===== src/rtl/stepper_pkg.sv =====
// Shared definitions for the stepper channel: FSM states, coil phase table
// and the phase-index step rule.
package stepper_pkg;

    typedef enum logic {
        IDLE = 1'b0,
        RUN  = 1'b1
    } state_t;

    localparam int IDX_WIDTH  = 3;
    localparam int MIN_PERIOD = 2;

    localparam logic [IDX_WIDTH-1:0] RESET_IDX = 3'd1;

    // Entry n sits at bits [4n+3:4n]; bit order within an entry is AX,AY,BX,BY.
    localparam logic [7:0][3:0] PHASE_TABLE = {
        4'b1001,  // 7
        4'b0001,  // 6
        4'b0101,  // 5
        4'b0100,  // 4
        4'b0110,  // 3
        4'b0010,  // 2
        4'b1010,  // 1
        4'b1000   // 0
    };

    // Full mode from an even index moves by one so the next entry is a
    // two-coil (odd) entry; from there it moves by two.
    function automatic logic [IDX_WIDTH-1:0] step_index(
        input logic [IDX_WIDTH-1:0] idx,
        input logic                 fwd,
        input logic                 half
    );
        logic [IDX_WIDTH-1:0] delta;
        delta = (half || !idx[0]) ? 3'd1 : 3'd2;
        return fwd ? (idx + delta) : (idx - delta);
    endfunction

endpackage


===== src/rtl/step_rate_divider.sv =====
// Loadable down-counter; terminal is high while the count sits at zero.
module step_rate_divider #(
    parameter int WIDTH = 16
) (
    input  logic             clk,
    input  logic             reset_n,
    input  logic             load,
    input  logic [WIDTH-1:0] load_value,
    input  logic             enable,
    output logic             terminal
);

    logic [WIDTH-1:0] count;

    // Load has priority over decrement; the count parks at zero.
    always_ff @(posedge clk or negedge reset_n) begin
        if (!reset_n) begin
            count <= '0;
        end else if (load) begin
            count <= load_value;
        end else if (enable && (count != '0)) begin
            count <= count - WIDTH'(1);
        end
    end

    assign terminal = (count == '0);

endmodule


===== src/rtl/step_motor_sequencer.sv =====
// One bipolar stepper channel: runs a latched move command, producing
// registered coil phases, a busy flag, a done pulse and a signed position.
module step_motor_sequencer
    import stepper_pkg::*;
#(
    parameter int PERIOD_WIDTH = 16,
    parameter int STEPS_WIDTH  = 16,
    parameter int POS_WIDTH    = 32
) (
    input  logic                        clk,
    input  logic                        reset_n,
    input  logic                        start,
    input  logic                        abort,
    input  logic                        dir,
    input  logic                        half_step,
    input  logic                        hold_en,
    input  logic [PERIOD_WIDTH-1:0]     period,
    input  logic [STEPS_WIDTH-1:0]      steps,
    output logic                        AX,
    output logic                        AY,
    output logic                        BX,
    output logic                        BY,
    output logic                        busy,
    output logic                        done,
    output logic signed [POS_WIDTH-1:0] position
);

    state_t state;
    state_t state_next;

    logic                    dir_q;
    logic                    half_q;
    logic [PERIOD_WIDTH-1:0] period_q;
    logic [PERIOD_WIDTH-1:0] period_eff;
    logic [STEPS_WIDTH-1:0]  remaining;
    logic [IDX_WIDTH-1:0]    idx;
    logic [IDX_WIDTH-1:0]    idx_next;
    logic [3:0]              coils;
    logic [3:0]              coils_next;

    logic                    accept;
    logic                    take_step;
    logic                    done_set;
    logic                    div_load;
    logic                    div_dec;
    logic [PERIOD_WIDTH-1:0] div_value;
    logic                    div_zero;

    // Abort beats start in IDLE, so a simultaneous pair never launches a move.
    assign accept     = (state == IDLE) && start && !abort;
    assign period_eff = (period < PERIOD_WIDTH'(MIN_PERIOD)) ? PERIOD_WIDTH'(MIN_PERIOD) : period;

    step_rate_divider #(
        .WIDTH(PERIOD_WIDTH)
    ) u_divider (
        .clk       (clk),
        .reset_n   (reset_n),
        .load      (div_load),
        .load_value(div_value),
        .enable    (div_dec),
        .terminal  (div_zero)
    );

    always_ff @(posedge clk or negedge reset_n) begin
        if (!reset_n) begin
            state <= IDLE;
        end else begin
            state <= state_next;
        end
    end

    always_comb begin
        state_next = state;
        case (state)
            IDLE: begin
                if (accept && (steps != '0)) begin
                    state_next = RUN;
                end
            end
            RUN: begin
                if (abort || (div_zero && (remaining == '0))) begin
                    state_next = IDLE;
                end
            end
            default: state_next = IDLE;
        endcase
    end

    // A step due in the same cycle as abort is dropped.
    always_comb begin
        take_step = 1'b0;
        done_set  = 1'b0;
        div_load  = 1'b0;
        div_dec   = 1'b0;
        div_value = '0;
        idx_next  = idx;
        case (state)
            IDLE: begin
                if (accept) begin
                    div_load = 1'b1;
                    done_set = (steps == '0);
                end
            end
            RUN: begin
                if (!abort) begin
                    if (div_zero) begin
                        if (remaining != '0) begin
                            take_step = 1'b1;
                            div_load  = 1'b1;
                            div_value = period_q - PERIOD_WIDTH'(1);
                            idx_next  = step_index(idx, dir_q, half_q);
                        end else begin
                            done_set = 1'b1;
                        end
                    end else begin
                        div_dec = 1'b1;
                    end
                end
            end
            default: ;
        endcase
        coils_next = ((state_next == RUN) || hold_en) ? PHASE_TABLE[idx_next] : 4'b0000;
    end

    always_ff @(posedge clk or negedge reset_n) begin
        if (!reset_n) begin
            dir_q     <= 1'b0;
            half_q    <= 1'b0;
            period_q  <= PERIOD_WIDTH'(MIN_PERIOD);
            remaining <= '0;
            idx       <= RESET_IDX;
            position  <= '0;
            coils     <= 4'b0000;
            done      <= 1'b0;
        end else begin
            done  <= done_set;
            coils <= coils_next;
            idx   <= idx_next;
            if (accept) begin
                dir_q     <= dir;
                half_q    <= half_step;
                period_q  <= period_eff;
                remaining <= steps;
            end
            if (take_step) begin
                remaining <= remaining - STEPS_WIDTH'(1);
                if (dir_q) begin
                    position <= position + POS_WIDTH'(1);
                end else begin
                    position <= position - POS_WIDTH'(1);
                end
            end
        end
    end

    assign busy = (state == RUN);
    assign {AX, AY, BX, BY} = coils;

endmodule


===== config.mk =====
export PLATFORM = asap7
export DESIGN_NAME = step_motor_sequencer
export DESIGN_NICKNAME = d
export VERILOG_FILES = /design/src/rtl/stepper_pkg.sv /design/src/rtl/step_rate_divider.sv /design/src/rtl/step_motor_sequencer.sv
export SDC_FILE = /design/constraint.sdc
export NUM_CORES = 1
export LEC_CHECK = 0
export ABC_AREA = 1
export BUFFER_PORTS_ARGS = -buffer_cell BUFx2_ASAP7_75t_R
export CAP_MARGIN = 5
export CORE_MARGIN = 1.5
export CORE_UTILIZATION = 40
export CORNER = TC
export DETAILED_ROUTE_END_ITERATION = 16
export SYNTH_ARGS = -nofsm -noshare
export SYNTH_HDL_FRONTEND = slang
export SYNTH_SLANG_ARGS = --single-unit

===== constraint.sdc =====
# times in ps, capacitances in fF
create_clock -name clk -period 388 [get_ports clk]
set_input_delay 38.8 -clock clk [delete_from_list [all_inputs] [get_ports clk]]
set_output_delay 38.8 -clock clk [all_outputs]
set_load 5 [all_outputs]

==> results of run 1 <==
## state kept, by name, summed over array words and instances (netlist names)
signal	cells
position	32
dir_q	1
half_q	1
done	1
idx	3
u_divider.count	16
period_q	16
remaining	16
busy	1
coils	4
## cells in the mapped netlist (2+ instances only)
library cell / n
INVx1: 126
NAND2x1: 95
NOR2x1: 95
DFFASRHQNx1: 91
AO21x1: 79
AND2x2: 59
XOR2x2: 59
OAI21x1: 58
AOI21x1: 57
XNOR2x2: 32
OA21x2: 25
AND3x1: 18
BUFx2: 13
AOI22x1: 11
NAND3x1: 10
OR4x1: 10
AO221x1: 7
AND4x1: 6
BUFx6f: 6
NAND2x2: 6
OAI22x1: 6
INVx2: 5
OR2x2: 5
BUFx4f: 4
NOR2x2: 4
NOR3x1: 4
OR3x1: 4
AO22x1: 3
BUFx3: 3
FAx1: 2
OA22x2: 2
XNOR2x1: 2
## how the worst max path moves through the flow
stage / from / end / slack, ps / cells past startpoint
final: dir_q / position[30] / 13 / 12
after global routing: dir_q / position[30] / 0.1 / 12
after CTS: remaining[0] / u_divider.count[0] / 19 / 11
after detailed placement: remaining[0] / u_divider.count[0] / 18 / 11
after global placement: remaining[9] / remaining[9] / 24 / 7
after floorplan: dir_q / position[16] / 32 / 12
## through the flow
stage / instance area (um2) / std cells / hold WS, ps
2_1_floorplan: 120 / 1006 / 12.1
3_3_place_gp: 129 / 1200 / 61.3
3_5_place_dp: 129 / 1200 / 61.9
4_1_cts: 132 / 1244 / 0.828
5_1_grt: 133 / 1246 / 0.934
6_report: 133 / 1246 / 3.03
## power by group
part,internal [mW],switching [mW]
sequential,0.262,0.0503
clock,0.0757,0.103
combinational,0.238,0.264
total,0.576,0.417
## cells by family (layout without fill, tap and decap cells)
logic type                 Yosys count  after routing  synth area share [%]
other                                1             91                0.0377
and+or+nand+nor                    318            318                  25.8
DFF                                 91             91                  29.7
xor gates and xnor gates            93             93                  12.9
AOI/OAI and AO/OA                  251            251                  23.7
adders and majority gates            2              2                 0.352
buffers and inverters              160            276                  7.56
## final cells by class
type | instances | area (um2)
well taps | 124 | 3.62
clock inverters | 4 | 0.379
repair buffers | 127 | 9.93
flip-flops and latches | 91 | 34.5
fillers | 1519 | 152
inverters | 133 | 5.96
tie cells | 91 | 3.98
clock buffers | 12 | 1.47
multi-input cells | 664 | 72.7
## metal layers
layer  global-route usage [%]  vias to the layer above
M6                          0                        0
M2                       17.4                     4603
M5                       1.60                        0
M4                       1.21                       58
M1                          -                     3251
M3                       16.3                      259
M7                          0                        -
## critical path: stages, from the launching register on
cell	delay, ps
DFFASRHQNx1	65
BUFx10	38
BUFx3	38
XOR2x2	37
INVx1	18
NAND2x1	13
NOR2x1	20
NAND2x1	17
OR2x2	27
AOI21x1	19
OA21x2	28
OAI21x1	11
NAND2x1	14
## timing repair
| item | CTS | global route |
|---|---|---|
| hold endpoints to repair | 68 | 2 |
| hold buffers | 28 | 2 |
| endpoints found under the setup margin | 0 | 0 |
| setup buffers | 0 | 0 |
==> results.sh, run 1 <==
export IMPL_fin_util_pct=46.6
export IMPL_io_pins=77
export IMPL_antenna_left=0
export IMPL_async_flop_share_pct=100
export IMPL_dr_pass1_iters=4
export IMPL_post_route_min_period_ps=375
export IMPL_rows=62
export IMPL_start_kind="register"
export IMPL_wl_m2_mm=1.03
export IMPL_drv_slew=0
export IMPL_pwr_density_cell_nw_per_um2=7490
export IMPL_vias_per_cell=6.56
export IMPL_io_buffers=76
export IMPL_drv_cap=0
export IMPL_worstReg2RegStart="dir_q"
export IMPL_clock_skew_final_ps=5.46
export IMPL_setup_viol=0
export IMPL_layout_setup_ws_ps=12.8
export IMPL_track_usage_pct=7.57
export IMPL_clk_pin_slew_ps=31
export IMPL_worstReg2RegEnd="position[30]"
export IMPL_cp_required_ps=438
export IMPL_netlist_area_um2=116
export IMPL_grt_pass1_vias=7648
export IMPL_pre_cts_slack_ps=18.0
export IMPL_drt_wl_total_mm=2.49
export IMPL_cts_buffer_depth=2
export IMPL_drtIter0Drc=184
export IMPL_grt_max_degree=47
export IMPL_cts_resized=0
export IMPL_synth_top_cell_area_share_pct=29.7
export IMPL_clk_insertion_delay_late_ps=67
export IMPL_gp_congestion=0.582
export IMPL_tritoncts="built"
export IMPL_p_leak_nw=102
export IMPL_status="finished, final reports clean"
export IMPL_clock_sinks=91
export IMPL_path_class="register to register"
export IMPL_synthTopCellsByArea="DFFASRHQNx1 (30%), XOR2x2 (8.2%), NAND2x1 (7.2%)"
export IMPL_syn_inst=916
export IMPL_synth_top_cell_by_area="DFFASRHQNx1"
export IMPL_synth_area_per_cell_um2=0.127
export IMPL_fp_dieH_um=20.0
export IMPL_ys_seq_elements=91
export IMPL_path_max_fanout=33
export IMPL_ys_seq_area_share_pct=29.7
export IMPL_nets=1158
export IMPL_r2r_cells=12
export IMPL_dr_max_layer_used="M5"
export IMPL_hold_path_class="input port to asynchronous set/reset pin"
export IMPL_via_count=8171
export IMPL_coreArea_um2=285
export IMPL_grt_overflow=0
export IMPL_drc=0
export IMPL_areaGrowthSynthToFinish_pct=14.2
export IMPL_grt_pass1_wl_mm=3.93
export IMPL_fmax_mhz=2670
export IMPL_root_buffer="BUFx4"
export IMPL_dr_wl_m3_mm=1.28
export IMPL_hold_viol_final=0
export IMPL_ys_flop_type="DFFASRHQNx1"
export IMPL_peakVddDrop_mv=2.09
export IMPL_total_power_mw=0.993
export IMPL_rrSetupSlack_ps=13
export IMPL_initial_core_util_pct=40.8
export IMPL_synth_cell_types=41
export IMPL_antenna_cells=0
export IMPL_tns_ps=0
export IMPL_drive_gt1_share_pct=30.7
export IMPL_yosysWarnings=1
export IMPL_wl_per_cell_um=2.00
export IMPL_worst_setup_path_end_kind="register"
export IMPL_finalCritPeriodShare_pct=96.7
export IMPL_critPathArrivalTime_ps=425
export IMPL_mostFrequentLayoutCells="INVx1 (126), BUFx2 (105), NOR2x1 (95), NAND2x1 (95)"
export IMPL_die_w_um=20.0
export IMPL_maxSlewHeadroom_pct=46.0
export IMPL_die_area_um2=401
export IMPL_dp_hpwl_mm=1.99
export IMPL_cts_max_level=3
export IMPL_rsz0062_at_grt="false"
export IMPL_final_common_cell="INVx1"
export IMPL_wl_m4_um=131
export IMPL_cts_buffers=9
export IMPL_tightest_slew_ps=173
(Power assumes the default switching activity.)
==> run 2: changes to the inputs <==
--- a/config.mk
+++ b/config.mk
@@ -12,6 +12,7 @@
 export CORE_UTILIZATION = 40
 export CORNER = TC
 export DETAILED_ROUTE_END_ITERATION = 16
+export RECOVER_POWER = 25
 export SYNTH_ARGS = -nofsm -noshare
 export SYNTH_HDL_FRONTEND = slang
 export SYNTH_SLANG_ARGS = --single-unit
==> results.sh, run 2 (synthesis gave the netlist of run 1 again) <==
export IMPL_status="finished, final reports clean"
export IMPL_m4_usage_pct=1.21
export IMPL_drtIter0Drc=184
export IMPL_cts_resized=0
export IMPL_hold_start="period[7]"
export IMPL_worstReg2RegEnd="position[30]"
export IMPL_rows=62
export IMPL_track_usage_pct=7.57
export IMPL_root_buffer="BUFx4"
export IMPL_max_stage_delay_ps=65
export IMPL_antenna_left=0
export IMPL_clk_pin_slew_ps=31
export IMPL_grt_max_degree=47
export IMPL_setup_viol=0
export IMPL_top_usage_layer="M2"
export IMPL_dr_pass1_iters=4
export IMPL_gp_congestion=0.582
export IMPL_dp_hpwl_mm=1.99
export IMPL_maxSlewHeadroom_pct=27.5
export IMPL_holdPathStages=3
export IMPL_wl_m4_um=131
export IMPL_post_dp_cell_area_um2=129
export IMPL_mostFrequentLayoutCells="INVx1 (126), BUFx2 (107), NOR2x1 (95), NAND2x1 (95)"
export IMPL_hold_viol_final=0
export IMPL_cts_buffers=9
export IMPL_initial_core_util_pct=40.8
export IMPL_cts_buffer_depth=2
export IMPL_dr_wl_m3_mm=1.28
export IMPL_drv_slew=0
export IMPL_worst_setup_path_end_kind="register"
export IMPL_cp_required_ps=438
export IMPL_crit_chain="BUFx10 -> BUFx3 -> XOR2x2 -> INVx1 -> NAND2x1 -> NOR2x1 -> NAND2x1 -> OR2x2 -> AOI21x1 -> OA21x2 -> OAI21x1 -> NAND2x1"
export IMPL_drt_wl_total_mm=2.49
export IMPL_r2r_cells=12
export IMPL_die_area_um2=401
export IMPL_worstReg2RegStart="dir_q"
export IMPL_drive_gt1_share_pct=30.7
export IMPL_pwr_density_cell_nw_per_um2=7490
export IMPL_critPathArrivalTime_ps=425
export IMPL_final_common_cell="INVx1"
export IMPL_tightest_slew_ps=232
export IMPL_wl_per_cell_um=2.00
export IMPL_start_kind="register"
export IMPL_tritoncts="built"
export IMPL_fp_dieH_um=20.0
export IMPL_finalCritPeriodShare_pct=96.7
export IMPL_use_m3_pct=16.3
export IMPL_p_leak_nw=101
export IMPL_wl_m2_mm=1.03
export IMPL_cpMostUsedCell="NAND2x1"
export IMPL_pre_cts_slack_ps=18.0
export IMPL_areaGrowthSynthToFinish_pct=14.2
export IMPL_clock_sinks=91
export IMPL_fin_area_um2=132
export IMPL_peakVddDrop_mv=2.09
export IMPL_coreArea_um2=285
export IMPL_grt_pass1_wl_mm=3.93
export IMPL_drv_cap=0
export IMPL_rsz0062_at_grt="false"
export IMPL_path_max_fanout=33
export IMPL_clock_skew_final_ps=5.46
export IMPL_layout_setup_ws_ps=12.8
export IMPL_die_w_um=20.0
export IMPL_grt_pass1_vias=7648
export IMPL_largest_register_ffs=32
export IMPL_nets=1158
export IMPL_io_buffers=76
export IMPL_fmax_mhz=2670
export IMPL_rrSetupSlack_ps=13
export IMPL_post_route_min_period_ps=375
export IMPL_cts_max_level=3
export IMPL_hold_path_class="input port to register"
export IMPL_antenna_cells=0
export IMPL_holdPathEnd="period_q[7]"
export IMPL_grt_overflow=0
export IMPL_clk_insertion_delay_late_ps=67
export IMPL_regMostFlops="position"
export IMPL_tns_ps=0
export IMPL_critPathSlowestCell="DFFASRHQNx1"
export IMPL_grt_use_m2_pct=17.4
export IMPL_path_class="register to register"
export IMPL_vias_per_cell=6.56
export IMPL_drc=0
export IMPL_via_count=8172
export IMPL_post_cts_repair_setup_buffers=0
export IMPL_io_pins=77
[run 2: cell count changes in the layout (fill, tap and decap cells not counted)]
cell    change
BUFx2       +2
BUFx3       -1
BUFx6f      -1
[run 2: worst max-delay path, delay by kind of cell (launching register included)]
kind	cells	cell delay [ps]
compound gates	3	58
xor+xnor	1	37
buf+inv	3	94
flops	1	65
simple gates	5	90
[run 2: repair_timing]
action                     CTS  global route
setup endpoints to repair    0             0
hold buffers                28             2
hold endpoints to repair    68             2
[run 2: worst max-delay path by stage]
stage	from	end	slack, ps	depth (start not counted)
floorplan	dir_q	position[16]	32	12
global placement	remaining[9]	remaining[9]	24	7
detailed placement	remaining[0]	u_divider.count[0]	18	11
CTS	remaining[0]	u_divider.count[0]	19	11
global route	dir_q	position[30]	0.1	12
finish	dir_q	position[30]	13	12
[run 2: report_power, final]
group,switching [mW],internal (mW),leakage [nW]
clock network,0.103,0.0757,2.32
logic,0.264,0.238,84.0
registers,0.0503,0.262,15.0
[run 2: layout make-up]
class / count / area [um2]
clock buffer: 12 / 1.47
tie: 91 / 3.98
multi-input combinational: 664 / 72.7
sequential: 91 / 34.5
inverter: 133 / 5.96
fill: 1520 / 152
clock inverter: 4 / 0.379
timing repair buffer: 127 / 9.84
tap: 124 / 3.62
[run 2: through the flow]
| stage | instances | total power, mW | utilization (%) | hold WS (ps) |
|---|---|---|---|---|
| floorplan | 1006 | 0.764 | - | 12.1 |
| global placement | 1200 | 0.814 | 45.1 | 61.3 |
| detailed placement | 1200 | 0.816 | 45.1 | 61.9 |
| CTS | 1244 | 0.999 | 46.5 | 0.828 |
| global route | 1246 | 1.03 | 46.5 | 0.934 |
| finish | 1246 | 0.993 | 46.5 | 5.30 |
[run 2: routing by layer]
| metal | vias to the layer above | part of all wire (%) |
|---|---|---|
| M7 | - | 0 |
| M3 | 260 | 51 |
| M2 | 4603 | 41 |
| M4 | 58 | 5.3 |
| M1 | 3251 | - |
| M6 | 0 | 0 |
| M5 | 0 | 2.2 |
==> run 3: changes to the inputs <==
--- a/config.mk
+++ b/config.mk
@@ -8,6 +8,7 @@
 export ABC_AREA = 1
 export BUFFER_PORTS_ARGS = -buffer_cell BUFx2_ASAP7_75t_R
 export CAP_MARGIN = 5
+export CORE_ASPECT_RATIO = 0.7
 export CORE_MARGIN = 1.5
 export CORE_UTILIZATION = 40
 export CORNER = TC
==> results.sh, run 3 (synthesis gave the netlist of run 1 again) <==
export IMPL_max_stage_delay_ps=69
export IMPL_drtIter0Drc=182
export IMPL_fp_dieH_um=17.3
export IMPL_critPathArrivalTime_ps=438
export IMPL_antenna_left=0
export IMPL_p_leak_nw=101
export IMPL_critPathSlowestCell="DFFASRHQNx1"
export IMPL_path_delay_family="XOR/XNOR gates"
export IMPL_r2r_cells=9
export IMPL_hold_worst_slack_ps=5.16
export IMPL_clkPwrFrac_pct=16.0
export IMPL_gp_congestion=0.587
export IMPL_cts_buffer_depth=2
export IMPL_grt_pass1_wl_mm=4.05
export IMPL_rsz0062_at_grt="false"
export IMPL_hold_path_class="input port to register"
export IMPL_die_w_um=23.4
export IMPL_wl_per_cell_um=2.16
export IMPL_grt_pass1_vias=7395
export IMPL_rrSetupSlack_ps=-0.6
export IMPL_holdPathStages=3
export IMPL_grt_max_degree=46
export IMPL_holdPathEnd="period_q[0]"
export IMPL_final_common_cell="INVx1"
export IMPL_fmax_mhz=2570
export IMPL_path_class="register to register"
export IMPL_antenna_cells=0
export IMPL_crit_chain="BUFx10 -> XOR2x2 -> NOR2x1 -> AO21x1 -> AO21x1 -> OR2x2 -> NOR2x1 -> XOR2x2 -> OAI21x1"
export IMPL_violations="setup timing"
export IMPL_clk_pin_slew_ps=29
export IMPL_cts_max_level=3
export IMPL_total_power_mw=0.976
export IMPL_finalCritPeriodShare_pct=100
export IMPL_rows=52
export IMPL_initial_core_util_pct=40.7
export IMPL_tightest_slew_ps=231
export IMPL_clk_insertion_delay_late_ps=68
export IMPL_ff_latch_area_um2=34.5
export IMPL_track_usage_pct=7.91
export IMPL_grt_overflow=0
export IMPL_dp_hpwl_mm=2.08
export IMPL_io_pins=77
export IMPL_seqPwrFrac_pct=32.0
export IMPL_p_comb_share_pct=52.0
export IMPL_areaGrowthSynthToFinish_pct=13.5
export IMPL_multi_input_area_um2=72.8
export IMPL_coreArea_um2=285
export IMPL_critical_path_buf_inv_count=1
export IMPL_tritoncts="built"
export IMPL_layout_setup_ws_ps=-0.620
export IMPL_drv_slew=0
export IMPL_worst_setup_path_end_kind="register"
export IMPL_pwr_density_cell_nw_per_um2=7410
export IMPL_path_max_fanout=40
export IMPL_drive_gt1_share_pct=30.7
export IMPL_maxSlewHeadroom_pct=27.9
export IMPL_drt_wl_total_mm=2.64
export IMPL_die_area_um2=403
export IMPL_power_switching_mw=0.416
export IMPL_regMostFlops="position"
export IMPL_fin_util_pct=46.2
export IMPL_clock_sinks=91
export IMPL_dpl_cell_count=1178
export IMPL_cp_required_ps=437
export IMPL_peakVddDrop_mv=2.45
export IMPL_largest_register_ffs=32
export IMPL_drc=0
export IMPL_via_count=8527
export IMPL_clock_skew_final_ps=5.48
export IMPL_switching_share_pct=42.6
export IMPL_worstReg2RegEnd="position[26]"
export IMPL_fillers=1575
export IMPL_setup_viol=2
export IMPL_vias_per_cell=6.97
export IMPL_worstReg2RegStart="dir_q"
export IMPL_hold_start="period[0]"
export IMPL_mostFrequentLayoutCells="INVx1 (126), BUFx2 (108), NOR2x1 (95), NAND2x1 (94)"
export IMPL_io_buffers=76
export IMPL_post_route_min_period_ps=389
export IMPL_stdcell_count=1223
export IMPL_drv_cap=0
export IMPL_start_kind="register"
export IMPL_status="complete, but fails checks"
export IMPL_internal_power_mw=0.560
export IMPL_hold_viol_final=0
export IMPL_nets=1156
export IMPL_dr_pass1_iters=4
export IMPL_cts_buffers=9
export IMPL_root_buffer="BUFx4"
==> run 3: how the worst max path moves through the flow <==
| stage | start | to | slack [ps] | cells after the start |
|---|---|---|---|---|
| finish | dir_q | position[26] | -0.6 | 9 |
| global route | dir_q | position[16] | 1 | 11 |
| CTS | dir_q | position[31] | 14 | 10 |
| detailed placement | dir_q | position[31] | 14 | 10 |
| global placement | dir_q | position[31] | 15 | 10 |
| floorplan | dir_q | position[16] | 32 | 12 |
==> run 3: worst min-delay path: stages <==
cell and delay [ps]:
BUFx2 15, AND2x2 18, AO22x1 18
==> run 3: final cells by class <==
cell class | count | area share [%]
clock buffer | 13 | 0.997
clock inverter | 2 | 0.111
tie | 91 | 3.02
inverter | 133 | 4.71
timing repair buffer | 125 | 7.36
sequential | 91 | 26.2
multi-input combinational | 664 | 55.3
tap | 104 | 2.30
==> run 3: power by group through the flow <==
stage	combinational, mW	clock, mW	sequential [mW]
after CTS	0.504	0.161	0.312
final	0.508	0.156	0.312
after global routing	0.530	0.167	0.316
after detailed placement	0.497	0	0.319
after global placement	0.497	0	0.318
after floorplan	0.452	0	0.312
==> run 3: through the flow <==
step	cell area [um2]	setup TNS (ps)	setup slack, ps
2_1_floorplan	120	0	31.6
6_report	132	-1.04	-0.620
3_3_place_gp	128	0	14.6
3_5_place_dp	128	0	13.6
5_1_grt	132	0	1.36
4_1_cts	131	0	14.3
==> run 3: routing by layer <==
layer | track usage [%] | vias to the layer above | wire, um
M3 | 13.3 | 461 | 1120
M1 | - | 3247 | -
M4 | 2.10 | 68 | 235
M7 | 0 | - | 0
M6 | 0 | 0 | 0
M5 | 1.49 | 0 | 59
M2 | 22.1 | 4751 | 1230
==> run 3: timing repair <==
item	CTS	global route
hold buffers	28	0
endpoints found under the setup margin	0	8
hold endpoints to repair	68	0
setup buffers	0	2
resized for setup	0	5
